$ cat config.mk
export PLATFORM = ihp-sg13g2
export DESIGN_NAME = fetch_unit
export DESIGN_NICKNAME = d
export VERILOG_FILES = /design/src/rtl/fetch_pkg.sv /design/src/rtl/fetch_queue.sv /design/src/rtl/fetch_unit.sv
export SDC_FILE = /design/constraint.sdc
export NUM_CORES = 1
export LEC_CHECK = 0
export ABC_AREA = 1
export BUFFER_PORTS_ARGS = -buffer_cell sg13g2_buf_2
export CAP_MARGIN = 5
export CORE_MARGIN = 20
export CORE_UTILIZATION = 55
export CTS_CLUSTER_SIZE = 8
export DETAILED_ROUTE_END_ITERATION = 6
export PLACE_DENSITY = 0.81
export REMOVE_ABC_BUFFERS = 1
export SYNTH_ARGS = -nofsm -noshare
export SYNTH_HDL_FRONTEND = slang
export SYNTH_SLANG_ARGS = --single-unit
$ cat constraint.sdc
create_clock -name clk -period 3.7 [get_ports clk]
set_clock_uncertainty 0.2 [all_clocks]
set_input_delay 0 -clock clk [delete_from_list [all_inputs] [get_ports clk]]
set_output_delay 0 -clock clk [all_outputs]
set_load 0.05 [all_outputs]
$ cat src/rtl/fetch_pkg.sv
// Shared types and constants for the instruction-fetch stage.
package fetch_pkg;

    // Fetch FSM: REQ issues a request, WAIT expects a word to keep,
    // DISCARD expects a word made stale by a redirect.
    typedef enum logic [1:0] {
        REQ     = 2'd0,
        WAIT    = 2'd1,
        DISCARD = 2'd2
    } fetch_state_t;

    // One buffered instruction together with the PC it was fetched from.
    typedef struct packed {
        logic [31:0] pc;
        logic [31:0] instr;
    } fetch_entry_t;

    localparam logic [31:0] INSTR_NOP = 32'h0000_0013;
    localparam logic [31:0] PC_STEP   = 32'd4;

endpackage : fetch_pkg

$ cat src/rtl/fetch_queue.sv
// Small power-of-two FIFO of fetched instructions feeding decode.
// A flush empties it and overrides any same-cycle push or pop.
module fetch_queue
    import fetch_pkg::*;
#(
    parameter int DEPTH = 2,
    localparam int PTR_W = $clog2(DEPTH),
    localparam int CNT_W = $clog2(DEPTH + 1)
) (
    input  logic             clk,
    input  logic             rst_n,
    input  logic             push_i,
    input  logic             pop_i,
    input  logic             flush_i,
    input  fetch_entry_t     entry_i,
    output fetch_entry_t     head_o,
    output logic [CNT_W-1:0] count_o,
    output logic [CNT_W-1:0] count_next_o
);

    fetch_entry_t     mem_q [DEPTH];
    logic [PTR_W-1:0] wr_ptr_q;
    logic [PTR_W-1:0] rd_ptr_q;
    logic [CNT_W-1:0] count_q;
    logic [CNT_W-1:0] count_d;

    // Occupancy after this cycle's push/pop/flush; also exported for credit.
    always_comb begin
        if (flush_i) begin
            count_d = '0;
        end else begin
            count_d = count_q + CNT_W'(push_i) - CNT_W'(pop_i);
        end
    end

    // Storage write port.
    // NOTE: the entry array is deliberately not reset; head_o is masked to
    // zero whenever the queue is empty, so stale contents are never visible.
    always_ff @(posedge clk) begin
        if (push_i && !flush_i) begin
            mem_q[wr_ptr_q] <= entry_i;
        end
    end

    // Pointer and count bookkeeping; pointers wrap naturally at DEPTH.
    always_ff @(posedge clk or negedge rst_n) begin
        if (!rst_n) begin
            wr_ptr_q <= '0;
            rd_ptr_q <= '0;
            count_q  <= '0;
        end else if (flush_i) begin
            wr_ptr_q <= '0;
            rd_ptr_q <= '0;
            count_q  <= '0;
        end else begin
            if (push_i) wr_ptr_q <= wr_ptr_q + PTR_W'(1);
            if (pop_i)  rd_ptr_q <= rd_ptr_q + PTR_W'(1);
            count_q <= count_d;
        end
    end

    assign head_o       = (count_q != '0) ? mem_q[rd_ptr_q] : '0;
    assign count_o      = count_q;
    assign count_next_o = count_d;

endmodule : fetch_queue

$ cat src/rtl/fetch_unit.sv
// Instruction-fetch stage: owns the PC, keeps at most one memory request in
// flight, buffers returned words for decode and handles execute redirects.
module fetch_unit
    import fetch_pkg::*;
#(
    parameter logic [31:0] RESET_PC    = 32'h0000_0000,
    parameter int          QUEUE_DEPTH = 2
) (
    input  logic        clk,
    input  logic        rst_n,
    output logic        imem_req_valid,
    input  logic        imem_req_ready,
    output logic [31:0] imem_req_addr,
    input  logic        imem_resp_valid,
    input  logic [31:0] imem_resp_data,
    input  logic        redirect_valid,
    input  logic [31:0] redirect_pc,
    output logic        instr_valid,
    input  logic        instr_ready,
    output logic [31:0] instr,
    output logic [31:0] instr_pc
);

    localparam int               CNT_W   = $clog2(QUEUE_DEPTH + 1);
    localparam logic [CNT_W-1:0] DEPTH_C = CNT_W'(QUEUE_DEPTH);

    fetch_state_t     state_q, state_d;
    logic [31:0]      pc_q, pc_d;
    logic [31:0]      req_pc_q, req_pc_d;
    logic             req_valid_q, req_valid_d;

    logic             req_fire;
    logic             q_push;
    logic             q_pop;
    fetch_entry_t     q_entry;
    fetch_entry_t     q_head;
    logic [CNT_W-1:0] q_count;
    logic [CNT_W-1:0] q_count_next;

    assign req_fire = req_valid_q && imem_req_ready;
    assign q_push   = (state_q == WAIT) && imem_resp_valid;
    assign q_pop    = instr_valid && instr_ready;
    assign q_entry  = '{pc: req_pc_q, instr: imem_resp_data};

    fetch_queue #(
        .DEPTH (QUEUE_DEPTH)
    ) u_queue (
        .clk          (clk),
        .rst_n        (rst_n),
        .push_i       (q_push),
        .pop_i        (q_pop),
        .flush_i      (redirect_valid),
        .entry_i      (q_entry),
        .head_o       (q_head),
        .count_o      (q_count),
        .count_next_o (q_count_next)
    );

    // Next-state logic: normal fetch sequencing, then redirect override.
    // NOTE: every variable gets a default at the top so no path leaves one
    // unassigned, which would otherwise infer a latch.
    always_comb begin
        state_d  = state_q;
        pc_d     = pc_q;
        req_pc_d = req_pc_q;

        unique case (state_q)
            REQ: begin
                if (req_fire) begin
                    req_pc_d = pc_q;
                    pc_d     = pc_q + PC_STEP;
                    state_d  = WAIT;
                end
            end
            WAIT, DISCARD: begin
                if (imem_resp_valid) state_d = REQ;
            end
            default: state_d = REQ;
        endcase

        // A redirect keeps the new PC un-incremented; any request already
        // accepted (or accepted this cycle) must have its word thrown away.
        if (redirect_valid) begin
            pc_d = redirect_pc & ~32'h3;
            if (state_q == REQ) begin
                state_d = req_fire ? DISCARD : REQ;
            end else begin
                state_d = imem_resp_valid ? REQ : DISCARD;
            end
        end

        // Only REQ has nothing outstanding, so credit reduces to queue room.
        req_valid_d = (state_d == REQ) && (q_count_next < DEPTH_C);
    end

    // FSM, PC and registered request-valid.
    // NOTE: sequential state uses non-blocking assignments so every flop
    // samples pre-edge values regardless of block evaluation order.
    always_ff @(posedge clk or negedge rst_n) begin
        if (!rst_n) begin
            state_q     <= REQ;
            pc_q        <= RESET_PC;
            req_pc_q    <= RESET_PC;
            req_valid_q <= 1'b0;
        end else begin
            state_q     <= state_d;
            pc_q        <= pc_d;
            req_pc_q    <= req_pc_d;
            req_valid_q <= req_valid_d;
        end
    end

    assign imem_req_valid = req_valid_q;
    assign imem_req_addr  = pc_q;
    assign instr_valid    = (q_count != '0);
    assign instr          = q_head.instr;
    assign instr_pc       = q_head.pc;

endmodule : fetch_unit

==> qor.csv, run 1 <==
metric,value,unit
outcome,finished with violations,
failing checks,max-fanout violations,
RSZ-0062 raised after global routing,no,
Max H-tree Level,5,
Area contributors post-synth,"dfrbpq_1 59%, o21ai_1 14%, nand2_1 8.0%",
Avg WL per Cell,24.0,microns
deepest clock path buffer count,3,
sw power,1.56,mW
Port Buffers,161,
"commonest non-fill, non-tap cells in the layout","248 x o21ai_1, 191 x dfrbpq_1, 175 x nand2_1, 161 x buf_2, 151 x inv_1",
global-route usage over all layers,10.5,%
post-detail-place hpwl,24000,microns
Initial Utilization,56.3,%
Crit. End Element,register,
CP Launch Type,register,
dominant cell type by area after synthesis,dfrbpq_1,
fin nets,1551,
hold depth,4,
gpl congestion,0.573,
Cell Rows,44,
Layout Cells excl Fill,1480,
placed instance count,1317,
Least-Margin Pin Slew,0.310,ns
clock root cell,buf_8,
Tot Pwr,6.82,mW
crit path cell chain,"nand3_1, nor3_2, nand4_1, nor3_2, nand4_1, nor3_2, nand4_1, nor3_2, nand4_1, nor3_2, nand3_1, nand2b_2, nand3_1, nand2_1",
vias per cell,5.55,
clock share of power,27.9,%
Worst-path clk slew,0.03,ns
Die Wd,210,microns
Worst Path Buf+Inv,0,
largest net degree at the start of global routing,17,
register bit total from synthesis,191,
hold crit path type,in -> reg,
Pwr Density,312,nW/um^2
CP arrival,3.33,ns
Combinational Power Share,16.3,%
Tmin final,3.28,ns
first-pass GRT wire length,54400,microns
count of pins over their slew limit,0,
final hold viol count,0,
Internal,5.26,mW
Synth top area share,59.0,%
initial drt markers,399,
"slowest stage delay, CP",0.32,ns
Peak VDD IR,0.00551,V
Max Cap Viol,0,
CTS tree,built,
highest clock rate,0.305,GHz
Setup CP Type,reg -> reg,
Leak,588,nW
Layout fillers,1080,
CP required,3.75,ns
Synth-to-Final Area Change,37.5,%
Netlist cell types,21,
gr ovfl total,0,
Post-CTS Setup Inserts,0,
Fin Setup TNS,0,ns
crit-path most repeated cell,nor3_2,
CP max FO,5,
Worst path depth,14,
Worst path top cell family by delay,simple AND/OR/NAND/NOR gates,
final period utilization,88.6,%
Skew-Pair Late Insertion Delay,0.37,ns
Ant. Diodes,0,
share of cells above drive strength 1,14.7,%
CTS Buf Count,49,
Flop pwr share,55.8,%
total core area,28200,sq um
max_slew headroom,87.6,%
final setup vio count,0,
"commonest non-fill, non-tap cell in the layout",o21ai_1,
switching share of power,22.8,%
Syn Area/Cell,15.9,sq um
final WL,35500,microns
max-fanout violation count,1,
antenna violations before repair,0,
vias in the first global route,8118,
I/O pin count,168,
slowest CP cell,nand4_1,
YS warnings,1,
TritonRoute pass-1 iters,5,
R2R depth,14,
die area,44000,sq um
Detail Route Antenna Nets,0,
height of the die,210,microns
DRC violations left,0,
# clock sinks,191,
tap cell count,0,
Netlist Area Pre-Place,15900,sq um
"Seq/Total Area, Yosys",59.0,%
post_cts resized,0,
CTS hold repair buffers,110,
Via Count,8215,
cell count after synthesis,1000,
-- sequential cells by signal (all words and copies together) (netlist names) --
name	flops
imem_req_addr	30
imem_req_valid	1
req_pc_q	30
state_q	2
u_queue.count_o	2
u_queue.mem_q	124
u_queue.rd_ptr_q	1
u_queue.wr_ptr_q	1
-- tightest hold or removal path, delay by kind of cell --
family                 cells  cell delay, ns
buffers and inverters      2            0.42
AOI/OAI and AO/OA          2            0.12
-- kinds of logic after synthesis --
logic type                share of synthesized area (%)
buffers and inverters                              8.30
other                                            0.0915
and+or+nand+nor                                    11.3
DFF                                                59.0
AOI/OAI and AO/OA                                  20.0
xor gates and xnor gates                           1.37
-- cells in the mapped netlist, drive strengths merged --
master    n
dfrbpq  191
a22oi    27
xnor2    12
buf      68
a21oi    68
nand4     5
nor3      9
tiehi     1
nand2   175
o21ai   248
tielo     1
nor2     18
nand3    12
nor4      1
nand2b   10
a21o      1
inv     150
xor2      3
-- layout make-up --
type                            instances  area, sq um  share of cell area, %
Clock inverter                          1         5.44                 0.0250
Sequential cell                       191         9360                   42.9
Multi-Input combinational cell        589         5180                   23.7
Inverter                              150          816                   3.74
Clock buffer                           49         1500                   6.89
Tie cell                              128          929                   4.26
Timing Repair Buffer                  372         4020                   18.4
-- through the flow --
| step | utilization, % | worst slack (ns) | area [sq um] | hold WS (ns) |
|---|---|---|---|---|
| 5_1_grt | 77.4 | 0.114 | 21800 | 0.00290 |
| 4_1_cts | 77.2 | 0.499 | 21800 | 0.000236 |
| 2_1_floorplan | - | 0.730 | 16300 | -0.133 |
| 3_5_place_dp | 65.5 | 0.539 | 18500 | -0.0177 |
| 3_3_place_gp | 65.5 | 0.657 | 18500 | -0.0192 |
| 6_report | 77.4 | 0.422 | 21800 | 0.0233 |
-- power groups by stage --
stage / sequential, mW / clock, mW / combinational [mW]
2_1_floorplan: 3.89 / 0 / 0.563
3_3_place_gp: 3.79 / 0 / 0.957
3_5_place_dp: 3.81 / 0 / 0.990
4_1_cts: 3.79 / 1.92 / 1.08
5_1_grt: 3.84 / 2.01 / 1.22
6_report: 3.80 / 1.90 / 1.11
-- per-layer routing --
metal / track usage [%] / up-vias / part of all wire (%) / wire [microns]
Metal1: - / 4247 / - / -
Metal3: 15.7 / 234 / 42 / 15000
Metal4: 0.100 / 0 / 3.4 / 1210
Metal5: 0 / - / 0 / 0
Metal2: 27.4 / 3734 / 54 / 19300
-- path summary, 6_finish.rpt --
path	start	to	slack, ns
max	imem_req_addr[2]	imem_req_addr[31]	0.42
min	redirect_pc[8]	imem_req_addr[8]	0.02
max reg2reg	imem_req_addr[2]	imem_req_addr[31]	0.42
min reg2reg	u_queue.mem_q[1][24]	u_queue.mem_q[1][24]	0.09
max in group asynchronous	rst_n	req_pc_q[10]	2.38
min in group asynchronous	rst_n	imem_req_addr[5]	0.19
(Power assumes the default switching activity.)
==> run 2, diff against run 1 <==
--- a/config.mk
+++ b/config.mk
@@ -8,11 +8,13 @@
 export ABC_AREA = 1
 export BUFFER_PORTS_ARGS = -buffer_cell sg13g2_buf_2
 export CAP_MARGIN = 5
+export CELL_PAD_IN_SITES_DETAIL_PLACEMENT = 1
+export CELL_PAD_IN_SITES_GLOBAL_PLACEMENT = 2
 export CORE_MARGIN = 20
-export CORE_UTILIZATION = 55
+export CORE_UTILIZATION = 36
 export CTS_CLUSTER_SIZE = 8
 export DETAILED_ROUTE_END_ITERATION = 6
-export PLACE_DENSITY = 0.81
+export PLACE_DENSITY_LB_ADDON = 0.1
 export REMOVE_ABC_BUFFERS = 1
 export SYNTH_ARGS = -nofsm -noshare
 export SYNTH_HDL_FRONTEND = slang
==> run 2 against run 1 <==
The run still ends with max-fanout violations unresolved. Highest routed layer unchanged. Sequential power is essentially flat. Via count fell by 4.2%. First-iteration DRC count decreased by 39%. Combinational power about the same. Sequential share of layout area shrank 0.49 points. Final cell count rose by 1.1%. Global-route usage is 2.7 points lower. Clock-buffer cell count did not move.
==> qor.csv, run 2 (synthesis results as in run 1) <==
metric,value,unit,change
R2R depth,14,,unchanged
vias in the first global route,8707,,"was 8,118"
Reg with most FFs,u_queue.mem_q,,unchanged
die area,62500,sq um,"was 44,000 sq um"
Max Cap Viol,0,,unchanged
clock share of power,28.2,%,was 27.9%
highest clock rate,0.305,GHz,about the same
tap cell count,0,,unchanged
Internal,5.28,mW,was 5.26 mW
footprint of the multi-input gates,5180,sq um,unchanged
Least-Margin Pin Slew,0.436,ns,was 0.310 ns
Die Wd,250,microns,was 210 microns
CP max FO,5,,unchanged
Skew-Pair Late Insertion Delay,0.37,ns,about the same
Layout fillers,2901,,"was 1,080"
Fin Setup TNS,0,ns,unchanged
Flop pwr share,55.4,%,was 55.8%
total core area,42800,sq um,"was 28,200 sq um"
CP required,3.75,ns,about the same
gr ovfl total,0,,unchanged
Metal4 WL post-DR,270,microns,was 1210 microns
Worst R2R End,imem_req_addr[31],,unchanged
DRC violations left,0,,unchanged
hold crit path type,in -> reg,,unchanged
Critical Path Start,imem_req_addr[2],,unchanged
clock root cell,buf_8,,unchanged
Peak VDD IR,0.00905,V,was 0.00551 V
final WL,36600,microns,"was 35,500 microns"
RR Startpoint,imem_req_addr[2],,unchanged
Synth-to-Final Area Change,39.1,%,was 37.5%
Setup CP Type,reg -> reg,,unchanged
final period utilization,88.7,%,was 88.6%
deepest clock path buffer count,3,,unchanged
sw power,1.55,mW,was 1.56 mW
crit path cell chain,"nand3_1, nor3_2, nand4_1, nor3_2, nand4_1, nor3_2, nand4_1, nor3_2, nand4_1, nor3_2, nand3_1, nand2b_2, nand3_1, nand2_1",,unchanged
Worst-path clk slew,0.03,ns,about the same
Ant. Diodes,0,,unchanged
worst hold slack,0.0221,ns,was 0.0233 ns
Max H-tree Level,5,,unchanged
Final WS setup,0.419,ns,was 0.422 ns
switching share of power,22.7,%,was 22.8%
vias per cell,5.26,,was 5.55
Metal2 WL,19700,microns,"was 19,300 microns"
hold depth,4,,unchanged
count of pins over their slew limit,0,,unchanged
Detail Route Antenna Nets,0,,unchanged
gpl congestion,0.525,,was 0.573
"slowest stage delay, CP",0.31,ns,was 0.32 ns
GR Util Metal2,18.9,%,was 27.4%
max_slew headroom,82.6,%,was 87.6%
Cell Rows,54,,was 44
Worst setup endpoint,imem_req_addr[31],,unchanged
final setup vio count,0,,unchanged
share of cells above drive strength 1,14.4,%,was 14.7%
I/O pin count,168,,unchanged
fin nets,1567,,"was 1,551"
global-route usage over all layers,7.78,%,was 10.5%
first-pass GRT wire length,57400,microns,"was 54,400 microns"
TritonRoute pass-1 iters,4,,was 5
post-detail-place hpwl,27000,microns,"was 24,000 microns"
Worst path depth,14,,unchanged
Leak,1310,nW,was 588 nW
Crit. End Element,register,,unchanged
initial drt markers,242,,was 399
Tmin final,3.28,ns,about the same
# clock sinks,191,,unchanged
Via Count,7868,,"was 8,215"
final core utilization,51.5,%,was 77.4%
max reg flops,124,,unchanged
max-fanout violation count,1,,unchanged
height of the die,250,microns,was 210 microns
final hold viol count,0,,unchanged
outcome,finished with violations,,unchanged
"commonest non-fill, non-tap cells in the layout","248 x o21ai_1, 191 x dfrbpq_1, 175 x nand2_1, 161 x buf_2, 151 x inv_1",,unchanged
DR WL Metal3,16600,microns,"was 15,000 microns"
Worst Hold Launch,imem_resp_data[10],,was redirect_pc[8]
Metal4 usage,0,%,was 0.100%
slowest CP cell,nand4_1,,unchanged
Post-CTS Setup Inserts,0,,unchanged
crit-path most repeated cell,nor3_2,,unchanged
failing checks,max-fanout violations,,unchanged
Metal3 layer usage reported by global route,12.8,%,was 15.7%
largest net degree at the start of global routing,17,,unchanged
CP arrival,3.33,ns,about the same
Avg WL per Cell,24.5,microns,was 24.0 microns
R2R setup slack,0.42,ns,about the same
Worst Path Buf+Inv,0,,unchanged
"commonest non-fill, non-tap cell in the layout",o21ai_1,,unchanged
post_cts resized,0,,unchanged
FF/Latch Area,9360,sq um,unchanged
Combinational Power Share,16.4,%,was 16.3%
Pwr Density,310,nW/um^2,was 312 nW/um^2
Initial Utilization,37.1,%,was 56.3%
CTS Buf Count,49,,unchanged
CP Launch Type,register,,unchanged
Tot Pwr,6.83,mW,was 6.82 mW
CTS tree,built,,unchanged
pre-CTS setup slack,0.497,ns,was 0.539 ns
busiest layer in global routing,Metal2,,unchanged
RSZ-0062 raised after global routing,no,,unchanged
Worst path top cell family by delay,simple AND/OR/NAND/NOR gates,,unchanged
antenna violations before repair,0,,unchanged
Port Buffers,161,,unchanged
CTS hold repair buffers,129,,was 110
[run 2: layout make-up]
cell class | instances | share of cell area (%)
clock inverter | 1 | 0.0247
sequential | 191 | 42.4
multi-input combinational | 589 | 23.5
timing repair buffer | 388 | 19.4
clock buffer | 49 | 6.82
inverter | 150 | 3.70
tie | 128 | 4.21
[run 2: per-layer routing]
layer   part of all wire [%]  vias to the layer above
Metal5                     0                        -
Metal4                  0.74                        0
Metal3                    45                       37
Metal2                    54                     3555
Metal1                     -                     4276
[run 2: worst min path at each step]
stage,end
2_1_floorplan,u_queue.count_o[1]
3_3_place_gp,imem_req_addr[4]
3_5_place_dp,imem_req_addr[4]
4_1_cts,u_queue.mem_q[1][10]
5_1_grt,u_queue.mem_q[0][8]
6_report,u_queue.mem_q[1][10]
[run 2: power by group through the flow]
stage	logic (mW)	registers (mW)	clock network, mW
global placement	0.995	3.80	0
finish	1.12	3.79	1.92
CTS	1.13	3.79	1.96
global route	1.26	3.83	2.05
detailed placement	1.01	3.81	0
floorplan	0.563	3.89	0
[run 2: worst register-to-register path, stage by stage (launching register included)]
cell      delay (ns)
dfrbpq_1        0.22
nand3_1         0.20
nor3_2          0.19
nand4_1         0.27
nor3_2          0.18
nand4_1         0.28
nor3_2          0.25
nand4_1         0.31
nor3_2          0.20
nand4_1         0.31
nor3_2          0.21
nand3_1         0.17
nand2b_2        0.05
nand3_1         0.07
nand2_1         0.04
[run 2: stage by stage]
step / cells / instance area [sq um]
floorplan: 1058 / 16300
global placement: 1317 / 18500
detailed placement: 1317 / 18500
CTS: 1496 / 22100
global route: 1496 / 22100
finish: 1496 / 22100
